`src/rtl/spi_pkg.sv`:
```
// spi_pkg: shared types and constants for the SPI slave.
// FSM state type, edge-pattern encodings and the CPOL/CPHA mode encoding.
package spi_pkg;

  // Slave is either waiting for SS to fall or inside a frame
  typedef enum logic {
    IDLE   = 1'b0,
    ACTIVE = 1'b1
  } state_t;

  // {previous, current} synchronised sample patterns
  localparam logic [1:0] EDGE_RISING  = 2'b01;
  localparam logic [1:0] EDGE_FALLING = 2'b10;

  // SPI mode encoded as {CPOL, CPHA}
  localparam logic [1:0] SPI_MODE0 = 2'b00;
  localparam logic [1:0] SPI_MODE1 = 2'b01;
  localparam logic [1:0] SPI_MODE2 = 2'b10;
  localparam logic [1:0] SPI_MODE3 = 2'b11;

  function automatic logic [1:0] spi_mode(input int cpol, input int cpha);
    return {(cpol != 0), (cpha != 0)};
  endfunction

  // Data is sampled on the SCLK rising edge in modes 0 and 3, falling in 1 and 2
  function automatic logic sample_on_rising(input logic [1:0] mode);
    return (mode == SPI_MODE0) || (mode == SPI_MODE3);
  endfunction

endpackage

```
`src/rtl/spi_sync_edge.sv`:
```
// spi_sync_edge: multi-flop synchroniser for an asynchronous input with
// registered one-cycle rising/falling edge pulses.
module spi_sync_edge
  import spi_pkg::*;
#(
  parameter int STAGES = 2
) (
  input  logic CLK,
  input  logic RST,
  input  logic din_i,
  output logic rise_o,
  output logic fall_o
);

  logic [STAGES-1:0] chain_q;
  logic              prev_q;
  logic              rise_q;
  logic              fall_q;

  // Synchronise the input and flag transitions between the last two samples
  always_ff @(posedge CLK) begin
    if (RST) begin
      chain_q <= '0;
      prev_q  <= 1'b0;
      rise_q  <= 1'b0;
      fall_q  <= 1'b0;
    end else begin
      chain_q <= {chain_q[STAGES-2:0], din_i};
      prev_q  <= chain_q[STAGES-1];
      rise_q  <= ({prev_q, chain_q[STAGES-1]} == EDGE_RISING);
      fall_q  <= ({prev_q, chain_q[STAGES-1]} == EDGE_FALLING);
    end
  end

  assign rise_o = rise_q;
  assign fall_o = fall_q;

endmodule

```
`src/rtl/spi_slave.sv`:
```
// spi_slave: oversampled full-duplex SPI slave, any CPOL/CPHA, MSB first,
// with a one-deep handshaked transmit buffer.
// Optional feature macro: SPI_SLAVE_FRAME_ERR_EN adds the frame_error pulse
// reported when SS rises in the middle of a word.
module spi_slave
  import spi_pkg::*;
#(
  parameter int WORD_WIDTH  = 8,
  parameter int CPOL        = 0,
  parameter int CPHA        = 0,
  parameter int SYNC_STAGES = 2
) (
  input  logic                  CLK,
  input  logic                  RST,
  input  logic                  slave_select,
  input  logic                  master_clock,
  input  logic                  mosi,
  output logic                  miso,
  output logic [WORD_WIDTH-1:0] rx_word,
  output logic                  rx_valid,
  input  logic [WORD_WIDTH-1:0] tx_word,
  input  logic                  tx_load,
  output logic                  tx_ready,
  output logic                  busy
`ifdef SPI_SLAVE_FRAME_ERR_EN
  ,
  output logic                  frame_error
`endif
);

  localparam int         CNT_W       = $clog2(WORD_WIDTH);
  localparam logic [1:0] MODE        = spi_mode(CPOL, CPHA);
  localparam logic       SAMPLE_RISE = sample_on_rising(MODE);
  localparam logic       HOLD_FIRST  = MODE[0];
  localparam logic [CNT_W-1:0] LAST_BIT = CNT_W'(WORD_WIDTH - 1);

  logic sclk_rise, sclk_fall, ss_rise, ss_fall;
  logic sample_edge, shift_edge;
  logic [SYNC_STAGES-1:0] mosi_sync_q;

  state_t                state_q, state_d;
  logic [CNT_W-1:0]      cnt_q, cnt_d;
  logic [WORD_WIDTH-1:0] rx_shift_q, rx_shift_d;
  logic [WORD_WIDTH-1:0] tx_shift_q, tx_shift_d;
  logic [WORD_WIDTH-1:0] rx_word_q, rx_word_d;
  logic [WORD_WIDTH-1:0] tx_buf_q, tx_buf_d;
  logic                  reload_q, reload_d;
  logic                  first_q, first_d;
  logic                  rx_valid_q, rx_valid_d;
  logic                  tx_ready_q, tx_ready_d;
  logic                  consume;
  logic [WORD_WIDTH-1:0] tx_fill;
`ifdef SPI_SLAVE_FRAME_ERR_EN
  logic                  frame_err_q, frame_err_d;
`endif

  spi_sync_edge #(.STAGES(SYNC_STAGES)) u_sclk_sync (
    .CLK(CLK), .RST(RST), .din_i(master_clock), .rise_o(sclk_rise), .fall_o(sclk_fall)
  );

  spi_sync_edge #(.STAGES(SYNC_STAGES)) u_ss_sync (
    .CLK(CLK), .RST(RST), .din_i(slave_select), .rise_o(ss_rise), .fall_o(ss_fall)
  );

  // MOSI only needs to be synchronised; its edges carry no meaning
  always_ff @(posedge CLK) begin
    if (RST) mosi_sync_q <= '0;
    else     mosi_sync_q <= {mosi_sync_q[SYNC_STAGES-2:0], mosi};
  end

  assign sample_edge = SAMPLE_RISE ? sclk_rise : sclk_fall;
  assign shift_edge  = SAMPLE_RISE ? sclk_fall : sclk_rise;
  // An empty buffer transmits zeros
  assign tx_fill     = tx_ready_q ? '0 : tx_buf_q;

  // Frame FSM: bit counting, receive/transmit shifting and buffer consumption
  always_comb begin
    state_d    = state_q;
    cnt_d      = cnt_q;
    rx_shift_d = rx_shift_q;
    tx_shift_d = tx_shift_q;
    rx_word_d  = rx_word_q;
    reload_d   = reload_q;
    first_d    = first_q;
    rx_valid_d = 1'b0;
    consume    = 1'b0;
`ifdef SPI_SLAVE_FRAME_ERR_EN
    frame_err_d = 1'b0;
`endif
    case (state_q)
      IDLE: begin
        if (ss_fall) begin
          state_d    = ACTIVE;
          cnt_d      = '0;
          tx_shift_d = tx_fill;
          consume    = 1'b1;
          reload_d   = 1'b0;
          first_d    = 1'b1;
        end
      end
      ACTIVE: begin
        if (ss_rise) begin
          // SS wins over a coincident sample edge; partial words are dropped
          state_d  = IDLE;
          cnt_d    = '0;
          reload_d = 1'b0;
`ifdef SPI_SLAVE_FRAME_ERR_EN
          frame_err_d = (cnt_q != '0);
`endif
        end else if (sample_edge) begin
          rx_shift_d = {rx_shift_q[WORD_WIDTH-2:0], mosi_sync_q[SYNC_STAGES-1]};
          if (cnt_q == LAST_BIT) begin
            rx_word_d  = {rx_shift_q[WORD_WIDTH-2:0], mosi_sync_q[SYNC_STAGES-1]};
            rx_valid_d = 1'b1;
            cnt_d      = '0;
            reload_d   = 1'b1;
          end else begin
            cnt_d = cnt_q + 1'b1;
          end
        end else if (shift_edge) begin
          first_d = 1'b0;
          if (reload_q) begin
            tx_shift_d = tx_fill;
            reload_d   = 1'b0;
            consume    = 1'b1;
          end else if (HOLD_FIRST && first_q) begin
            // CPHA=1: MSB already on MISO since SS fell; keep it for this bit
            tx_shift_d = tx_shift_q;
          end else begin
            tx_shift_d = {tx_shift_q[WORD_WIDTH-2:0], 1'b0};
          end
        end
      end
      default: state_d = IDLE;
    endcase
  end

  // Transmit buffer handshake; a load is only honoured while the buffer is empty
  always_comb begin
    tx_buf_d   = tx_buf_q;
    tx_ready_d = tx_ready_q;
    if (tx_load && tx_ready_q) begin
      tx_buf_d   = tx_word;
      tx_ready_d = 1'b0;
    end else if (consume) begin
      tx_ready_d = 1'b1;
    end
  end

  // State registers
  always_ff @(posedge CLK) begin
    if (RST) begin
      state_q    <= IDLE;
      cnt_q      <= '0;
      rx_shift_q <= '0;
      tx_shift_q <= '0;
      rx_word_q  <= '0;
      tx_buf_q   <= '0;
      reload_q   <= 1'b0;
      first_q    <= 1'b0;
      rx_valid_q <= 1'b0;
      tx_ready_q <= 1'b1;
`ifdef SPI_SLAVE_FRAME_ERR_EN
      frame_err_q <= 1'b0;
`endif
    end else begin
      state_q    <= state_d;
      cnt_q      <= cnt_d;
      rx_shift_q <= rx_shift_d;
      tx_shift_q <= tx_shift_d;
      rx_word_q  <= rx_word_d;
      tx_buf_q   <= tx_buf_d;
      reload_q   <= reload_d;
      first_q    <= first_d;
      rx_valid_q <= rx_valid_d;
      tx_ready_q <= tx_ready_d;
`ifdef SPI_SLAVE_FRAME_ERR_EN
      frame_err_q <= frame_err_d;
`endif
    end
  end

  assign miso     = (state_q == ACTIVE) ? tx_shift_q[WORD_WIDTH-1] : 1'b0;
  assign rx_word  = rx_word_q;
  assign rx_valid = rx_valid_q;
  assign tx_ready = tx_ready_q;
  assign busy     = (state_q == ACTIVE);
`ifdef SPI_SLAVE_FRAME_ERR_EN
  assign frame_error = frame_err_q;
`endif

endmodule
```
`config.mk`:
```
export PLATFORM = asap7
export DESIGN_NAME = spi_slave
export DESIGN_NICKNAME = d
export VERILOG_FILES = /design/src/rtl/spi_pkg.sv /design/src/rtl/spi_sync_edge.sv /design/src/rtl/spi_slave.sv
export SDC_FILE = /design/constraint.sdc
export NUM_CORES = 1
export LEC_CHECK = 0
export CORE_AREA = 1.5 1.5 10.3 10.5
export CORNER = BC
export DETAILED_ROUTE_END_ITERATION = 6
export DIE_AREA = 0 0 11.8 12
export DONT_BUFFER_PORTS = 1
export RECOVER_POWER = 100
export SYNTH_ARGS = -nofsm -noshare
export SYNTH_HDL_FRONTEND = slang
export SYNTH_SLANG_ARGS = --single-unit
```
`constraint.sdc`:
```
# times in ps, capacitances in fF
create_clock -name CLK -period 360 [get_ports CLK]
set_input_delay 72 -clock CLK [delete_from_list [all_inputs] [get_ports CLK]]
set_output_delay 72 -clock CLK [all_outputs]
set_load 10 [all_outputs]
```
==> run_results.csv, run 1 <==
group,metric,value,unit
outcome,status,"finished, final reports clean",
sta,rsz0062_at_grt,"false",
layout,multi_input_area,12.55,um^2
sta,setup_viol,0,
sta,slew_headroom,48.36,%
logic_synthesis,synth_fp_nets,236,
worst_setup_path,cp.required,288,ps
worst_setup_path,crit_family,"buffers and inverters",
drt,wl_m3,200,um
drt,drt-total-wl,453,um
sta,fin_hold_ws,21.58,ps
worst_setup_path,critPathMaxStageDelay,73,ps
placed_design,place.gp.congestion,0.4991,
floorplanning,ios,26,
floorplanning,rows,32,
placed_design,dp_slack,149.7,ps
pwr,clockPowerShare,34.1,%
drt,drtAntennaViolNets,0,
worst_setup_path,arrival,182,ps
drt,drcViolationCount,0,
floorplanning,core_area,75.58,um^2
pwr,power_frac_comb,6.1,%
drt,first_iter_violations,24,
placed_design,io_buffers,0,
drt,dr_wl_m4,36,um
sta,drv_slew,0,
drt,via_per_inst,6.354,
drt,avgRoutedWirePerCell,1.618,um
placed_design,dp_hpwl,308.1,um
grt,gr-total-overflow,0,
clock_tree,postCtsSetupBuffers,0,
clock_tree,clock_latency,41,ps
layout,regArea,14.58,um^2
worst_setup_path,cp_num_buf_inv,1,
clock_tree,path_clk_slew,32,ps
layout,layout.cells.most_common,"DFFHQNx1",
logic_synthesis,synthCells,222,
clock_tree,ctsHoldBuffers,0,
worst_setup_path,critPathKind,"register to primary output",
clock_tree,htreeDepth,2,
logic_synthesis,syn_area,30.15,um^2
layout,final_cell_mix,"50 x DFFHQNx1, 38 x INVx1, 33 x OA211x2",
grt,grt_pass1_wl,756,um
pwr,p_int,0.2841,mW
floorplanning,start_util,39.89,%
worst_setup_path,crit_chain,"INVx1",
sta,fin_crit,254.4,ps
pwr,pwr_density_cell,11610,mW/mm^2
clock_tree,clockBufferDepth,2,
layout,antennaDiodeCount,0,
clock_tree,cts_sinks,50,
worst_setup_path,slowest_stage,"INVx1",
logic_synthesis,yosys_warnings,1,
worst_setup_path,worstPathMaxFanout,14,
worst_setup_path,cp-end-kind,"primary output",
clock_tree,cts_buffers,5,
grt,grt_max_degree,41,
pwr,vdd_drop_max,3.028,mV
sta,fmax,3930,MHz
logic_synthesis,synth.ff_latch_count,50,
run,max_cap_violations,0,
pwr,swShare,22.39,%
layout,final_nets,230,
drt,firstDrtPassIters,4,
clock_tree,root_buffer,"BUFx2",
grt,track_usage,4.046,%
sta,timing_hold_violations_final,0,
floorplanning,die_width,11.80,um
clock_tree,cts_tree,"done",
grt,grt_pass1_vias,1715,
layout,syn2layout_area_growth,4.595,%
sta,worst_pin_slew,165.2,ps
worst_setup_path,start_kind,"register",
logic_synthesis,yosys.cell_types.count,31,
min_path,holdCritPathClass,"primary input to register",
sta,post-route-period-util,70.68,%
layout,drive_gt1_share,24.54,%
floorplanning,dieArea,141.6,um^2
drt,wl_m2,201,um
sta,tns,0,ps
drt,vias,1779,
sta,finalClockSkew,3.859,ps
sta,fin_ws,105.6,ps
pwr,seq_power_share,59.9,%
pwr,p_sw,0.08194,mW
floorplanning,dieHeight,12,um
pwr,power.leakage,18.85,nW
logic_synthesis,syn_area_per_cell,0.1358,um^2
layout,fillers,386,
logic_synthesis,yosysSeqAreaShare,48.36,%
clock_tree,cts.repair.resized,0,
[state kept, by name (all words and copies together) (netlist names)]
name	flops
u_sclk_sync.fall_o	1
mosi_sync_q	2
tx_shift_q	8
rx_valid	1
u_ss_sync.prev_q	1
u_ss_sync.fall_o	1
busy	1
tx_buf_q	8
u_ss_sync.rise_o	1
u_sclk_sync.rise_o	1
reload_q	1
u_sclk_sync.chain_q	2
rx_shift_q	7
u_ss_sync.chain_q	2
cnt_q	3
tx_ready	1
rx_word	8
u_sclk_sync.prev_q	1
[worst reg2reg max path, stage delays in order, from the launching register on]
cell	delay [ps]
DFFHQNx1	63
INVx1	73
AND3x1	64
AND3x1	27
OA21x2	15
[logic make-up after synthesis]
kind of cell	share of synthesized area, %
buffers and inverters	9.961
AOI/OAI and AO/OA	20.36
DFF	48.36
and+or+nand+nor	21.32
[cells in the mapped netlist (all sizes together)]
cell type  number  share of area (%)
DFFHQN         50                 48
INV            38                5.7
OA211          33                 13
NAND2          24                7.0
BUF            13                4.3
AND3           12                3.5
NOR2           11                3.2
AND2            7                2.0
AO21            5                1.5
AO221           5                2.4
OR3             4                1.2
AND4            3                1.0
OR2             3               0.97
OR4             3                1.0
OA21            2               0.68
AO22            1               0.44
AO31            1               0.77
AOI211          1               0.58
AOI21           1               0.39
NAND3           1               0.53
NOR3            1               0.53
OAI21           1               0.39
OAI22           1               0.48
OR5             1               0.39
[worst paths after layout]
path	start	to	slack [ps]	cells past startpoint
worst max register to register	busy	cnt_q[1]	110	4
worst min register to register	u_sclk_sync.chain_q[0]	u_sclk_sync.chain_q[1]	33	1
worst max-delay path	busy	busy	106	1
worst min-delay path	RST	u_ss_sync.chain_q[1]	22	1
[through the flow]
step | instances | power [mW] | cell area [um^2] | util [%]
floorplan | 222 | 0.2497 | 30.15 | -
global placement | 273 | 0.2496 | 30.73 | 40.66
detailed placement | 273 | 0.2497 | 30.73 | 40.66
CTS | 280 | 0.3677 | 31.61 | 41.82
global route | 280 | 0.3753 | 31.54 | 41.72
finish | 280 | 0.3660 | 31.54 | 41.72
[power by group through the flow]
stage	Clock [mW]	Combinational, mW	Sequential, mW
2_1_floorplan	0	0.0228	0.227
4_1_cts	0.126	0.0223	0.219
5_1_grt	0.132	0.0235	0.220
3_3_place_gp	0	0.0220	0.228
3_5_place_dp	0	0.0222	0.228
6_report	0.125	0.0222	0.219
[final cells by class]
| class | count | area share [%] |
|---|---|---|
| clock buffer | 7 | 2.774 |
| tap | 64 | 5.918 |
| sequential | 50 | 46.23 |
| inverter | 38 | 5.270 |
| multi-input combinational | 121 | 39.81 |
[layer usage]
| layer | up-vias | part of all wire, % | global-route usage [%] |
|---|---|---|---|
| M7 | - | 0 | 0 |
| M6 | 0 | 0 | 0 |
| M5 | 0 | 3.3 | 1.272 |
| M4 | 18 | 7.9 | 1.936 |
| M3 | 77 | 44 | 7.439 |
| M2 | 952 | 44 | 9.241 |
| M1 | 732 | - | - |
Note: power is estimated with default switching activity, not from simulation.
==> run 2, diff against run 1 <==
==> constraint.sdc (replaced) <==
# times in ps, capacitances in fF
create_clock -name CLK -period 240 [get_ports CLK]
set_input_delay 48 -clock CLK [delete_from_list [all_inputs] [get_ports CLK]]
set_output_delay 48 -clock CLK [all_outputs]
set_load 10 [all_outputs]
==> run 2 against run 1 <==
Sequential share of layout area decreased by 0.72 points. Clock skew increased by 0.18 ps. Core utilization increased by 0.66 points. Non-clock buffer count increased by 6. Wire length decreased by 1.1%. Via count decreased by 0.79%. Critical endpoint unchanged. Hold slack got worse by 18 ps. Combinational power increased by 63%. Largest cell class unchanged. Sequential power increased by 50%. Cell area increased by 1.6%.
==> run_results.csv, run 2 (synthesis results as in run 1) <==
group,metric,value,unit
placed_design,dp_slack,52.49,ps
clock_tree,cts_sinks,50,
pwr,pwr_density_cell,17260,mW/mm^2
clock_tree,clockBufferDepth,2,
worst_setup_path,crit_chain,"INVx3, BUFx2",
worst_setup_path,arrival,169,ps
sta,post-route-period-util,90.54,%
floorplanning,core_area,75.58,um^2
sta,fin_ws,22.71,ps
pwr,swShare,22.71,%
placed_design,io_buffers,0,
drt,avgRoutedWirePerCell,1.566,um
grt,m2_usage,9.332,%
sta,setup_viol,0,
placed_design,dp_hpwl,308.8,um
grt,gr-total-overflow,0,
layout,syn2layout_area_growth,6.240,%
pwr,vdd_drop_max,3.784,mV
grt,grt_pass1_vias,1687,
worst_setup_path,critPathKind,"register to primary output",
pwr,power.leakage,19.30,nW
placed_design,dp.cells,277,
worst_setup_path,crit_family,"flip-flops",
floorplanning,dieArea,141.6,um^2
sta,fmax,4602,MHz
sta,fin_crit,217.3,ps
layout,antennaDiodeCount,0,
pwr,power,0.5530,mW
floorplanning,dieHeight,12,um
placed_design,place.gp.congestion,0.5042,
sta,drv_slew,0,
drt,wl_m3,196,um
layout,layout.cells.most_common,"DFFHQNx1",
floorplanning,die_width,11.80,um
drt,dr_wl_m4,37,um
pwr,power_frac_comb,6.5,%
drt,first_iter_violations,66,
pwr,seq_power_share,59.5,%
sta,worst_pin_slew,91.05,ps
pwr,clockPowerShare,33.9,%
grt,grt_max_degree,22,
drt,drtAntennaViolNets,0,
floorplanning,ios,26,
grt,use_m3,7.081,%
clock_tree,cts_tree,"done",
clock_tree,root_buffer,"BUFx2",
pwr,p_int,0.4274,mW
sta,slew_headroom,71.55,%
worst_setup_path,worstPathMaxFanout,14,
worst_setup_path,critPathMaxStageDelay,66,ps
floorplanning,start_util,39.89,%
sta,finalClockSkew,4.043,ps
worst_setup_path,cp.required,192,ps
layout,final_cell_mix,"50 x DFFHQNx1, 36 x INVx1, 33 x OA211x2",
min_path,holdCritPathClass,"primary input to register",
drt,drcViolationCount,0,
drt,wl_m2,198,um
sta,fin_hold_ws,3.329,ps
drt,drt-total-wl,448,um
grt,track_usage,4.059,%
clock_tree,path_clk_slew,32,ps
grt,top_usage_layer,"M2",
clock_tree,clock_latency,42,ps
grt,use_m4,2.106,%
worst_setup_path,start_kind,"register",
sta,tns,0,ps
drt,vias,1765,
worst_setup_path,slowest_stage,"DFFHQNx1",
floorplanning,rows,32,
layout,fin_cells,286,
sta,rsz0062_at_grt,"false",
layout,drive_gt1_share,27.48,%
sta,timing_hold_violations_final,0,
grt,grt_pass1_wl,750,um
layout,final_nets,236,
clock_tree,htreeDepth,2,
pwr,p_sw,0.1256,mW
worst_setup_path,cp-end-kind,"primary output",
drt,via_per_inst,6.171,
worst_setup_path,cp_num_buf_inv,2,
clock_tree,cts.repair.resized,0,
drt,firstDrtPassIters,3,
clock_tree,cts_buffers,5,
run,max_cap_violations,0,
outcome,status,"finished, final reports clean",
-- run 2: changes by cell type in the layout (fill, tap and decap cells not counted), sizes merged --
cell  change
BUF       +6
-- run 2: power groups by stage --
stage          registers, mW  clock network [mW]  logic, mW
2_1_floorplan          0.340                   0     0.0342
3_3_place_gp           0.341                   0     0.0346
3_5_place_dp           0.341                   0     0.0346
4_1_cts                0.329               0.191     0.0363
5_1_grt                0.330               0.200     0.0381
6_report               0.329               0.188     0.0361
-- run 2: final timing paths --
path	start	slack, ps	endpoint	cells after the start
max reg2reg	busy	43	cnt_q[1]	4
max	busy	23	busy	2
min reg2reg	mosi_sync_q[0]	34	mosi_sync_q[1]	1
min	mosi	3	mosi_sync_q[0]	1
-- run 2: timing repair --
item | in CTS | in global routing
hold endpoints to repair | 8 | 1
setup buffers | 0 | 0
hold buffers | 1 | 1
-- run 2: cell type report --
cell class	instances	area, um^2
Timing Repair Buffer	6	0.4374
Multi-Input combinational cell	121	12.55
Clock buffer	7	0.8748
Fill cell	372	43.55
Tap cell	64	1.866
Inverter	38	1.720
Sequential cell	50	14.58
-- run 2: per-stage QoR --
stage	util, %	instance area [um^2]
after global placement	41.13	31.08
after global routing	42.38	32.03
final	42.38	32.03
after detailed placement	41.13	31.08
after floorplan	-	30.15
after CTS	42.38	32.03
-- run 2: metal layers --
metal  up-vias  share of wire, %
M1         744                 -
M2         938                44
M3          64                44
M4          19               8.3
M5           0               3.6
M6           0                 0
M7           -                 0
==> run 3, diff against run 2 <==
--- a/config.mk
+++ b/config.mk
@@ -5,12 +5,14 @@
 export SDC_FILE = /design/constraint.sdc
 export NUM_CORES = 1
 export LEC_CHECK = 0
-export CORE_AREA = 1.5 1.5 10.3 10.5
+export CORE_AREA = 1 1 9.8 10
 export CORNER = BC
 export DETAILED_ROUTE_END_ITERATION = 6
-export DIE_AREA = 0 0 11.8 12
+export DIE_AREA = 0 0 10.8 11
 export DONT_BUFFER_PORTS = 1
 export RECOVER_POWER = 100
+export SKIP_CTS_REPAIR_TIMING = 1
+export SLEW_MARGIN = 5
 export SYNTH_ARGS = -nofsm -noshare
 export SYNTH_HDL_FRONTEND = slang
 export SYNTH_SLANG_ARGS = --single-unit
==> run 3 against run 2 <==
Core utilization shrank 1.2 points. Sequential share of layout area shrank 0.10 points. Worst setup slack gained 1.5 ps. Register-to-register slack is essentially flat. Sequential power is essentially flat. Cell area grew 0.23%. First-iteration DRC count shrank 32%. Hold slack gained 0.41 ps. Sequential cell count is the same. Die area shrank 16%. Clock-buffer cell count is the same. Final cell count grew 0.70%. Critical path type unchanged. Largest cell class unchanged.
==> run_results.csv, run 3 (synthesis results as in run 1) <==
group,metric,value,unit
outcome,status,"finished, final reports clean",
clock_tree,cts_buffers,5,
worst_setup_path,critPathMaxStageDelay,66,ps
layout,fin_cells,288,
pwr,power.leakage,19.38,nW
sta,rsz0062_at_grt,"false",
floorplanning,die_width,10.80,um
placed_design,dp_hpwl,302,um
min_path,holdCritPathClass,"primary input to register",
pwr,power,0.5500,mW
sta,fin_hold_ws,3.740,ps
drt,drtAntennaViolNets,0,
floorplanning,core_area,77.94,um^2
run,max_cap_violations,0,
layout,drive_gt1_share,27.48,%
clock_tree,clockBufferDepth,2,
clock_tree,cts_sinks,50,
floorplanning,start_util,38.68,%
worst_setup_path,start_kind,"register",
drt,firstDrtPassIters,4,
placed_design,io_buffers,0,
drt,via_per_inst,6.087,
worst_setup_path,worstPathMaxFanout,14,
placed_design,dp_slack,52.46,ps
sta,fmax,4634,MHz
layout,antennaDiodeCount,0,
floorplanning,ios,26,
sta,worst_pin_slew,96.11,ps
clock_tree,clock_latency,41,ps
grt,gr-total-overflow,0,
layout,layout.cells.most_common,"DFFHQNx1",
sta,tns,0,ps
worst_setup_path,arrival,168,ps
sta,timing_hold_violations_final,0,
sta,fin_crit,215.8,ps
drt,avgRoutedWirePerCell,1.521,um
pwr,pwr_density_cell,17130,mW/mm^2
placed_design,dp.cells,280,
worst_setup_path,crit_chain,"INVx3, BUFx2",
grt,grt_max_degree,23,
worst_setup_path,cp_num_buf_inv,2,
worst_setup_path,slowest_stage,"DFFHQNx1",
worst_setup_path,cp.required,192,ps
drt,wl_m2,199,um
layout,final_nets,236,
floorplanning,rows,33,
drt,wl_m3,185,um
drt,drt-total-wl,438,um
clock_tree,root_buffer,"BUFx2",
layout,syn2layout_area_growth,6.481,%
floorplanning,dieHeight,11,um
pwr,vdd_drop_max,3.778,mV
drt,drcViolationCount,0,
clock_tree,htreeDepth,2,
sta,fin_ws,24.18,ps
sta,slew_headroom,69.96,%
clock_tree,path_clk_slew,31,ps
drt,first_iter_violations,45,
grt,track_usage,4.653,%
placed_design,place.gp.congestion,0.5217,
worst_setup_path,crit_family,"flip-flops",
floorplanning,dieArea,118.8,um^2
sta,post-route-period-util,89.92,%
sta,finalClockSkew,3.892,ps
clock_tree,cts_tree,"done",
sta,drv_slew,0,
layout,final_cell_mix,"50 x DFFHQNx1, 36 x INVx1, 33 x OA211x2",
sta,setup_viol,0,
grt,grt_pass1_wl,715,um
drt,dr_wl_m4,36,um
worst_setup_path,cp-end-kind,"primary output",
drt,vias,1753,
grt,grt_pass1_vias,1659,
worst_setup_path,critPathKind,"register to primary output",
==> run 3: cell types whose count changed in the layout (fill, tap and decap cells not counted) <==
cell and delta:
BUFx3 +1, BUFx2 -1
==> run 3: layout make-up <==
cell class | instances | area, um^2
clock buffers | 7 | 0.8748
fillers | 369 | 45.84
inverters | 38 | 1.720
multi-input cells | 121 | 12.55
flip-flops and latches | 50 | 14.58
well taps | 66 | 1.925
repair buffers | 6 | 0.4520
==> run 3: routing by layer <==
layer | share of wire [%] | vias up | GRT usage, %
M7 | 0 | - | 0
M6 | 0 | 0 | 0
M5 | 3.9 | 0 | 1.784
M4 | 8.2 | 14 | 2.242
M3 | 42 | 74 | 7.760
M2 | 45 | 921 | 11.36
M1 | - | 744 | -
==> run 3: metrics by stage <==
stage | cell area, um^2 | utilization [%]
finish | 32.11 | 41.19
global route | 32.11 | 41.19
CTS | 32.11 | 41.19
detailed placement | 31.23 | 40.07
global placement | 31.23 | 40.07
floorplan | 30.15 | -
==> run 3: final timing paths <==
kind                                startpoint  cells after the start  slack, ps                   end
worst max-delay path                      busy                      2         24                  busy
worst min register to register  mosi_sync_q[0]                      1         34        mosi_sync_q[1]
worst min-delay path              slave_select                      1          4  u_ss_sync.chain_q[0]
worst max register to register            busy                      4         43              reload_q
==> run 3: report_power, final <==
part | switching, mW | leakage, nW | internal, mW | total, mW
sequential | 0.00692 | 8.16 | 0.322 | 0.329
combinational | 0.0202 | 10.5 | 0.0156 | 0.0358
clock | 0.0958 | 0.718 | 0.0892 | 0.185
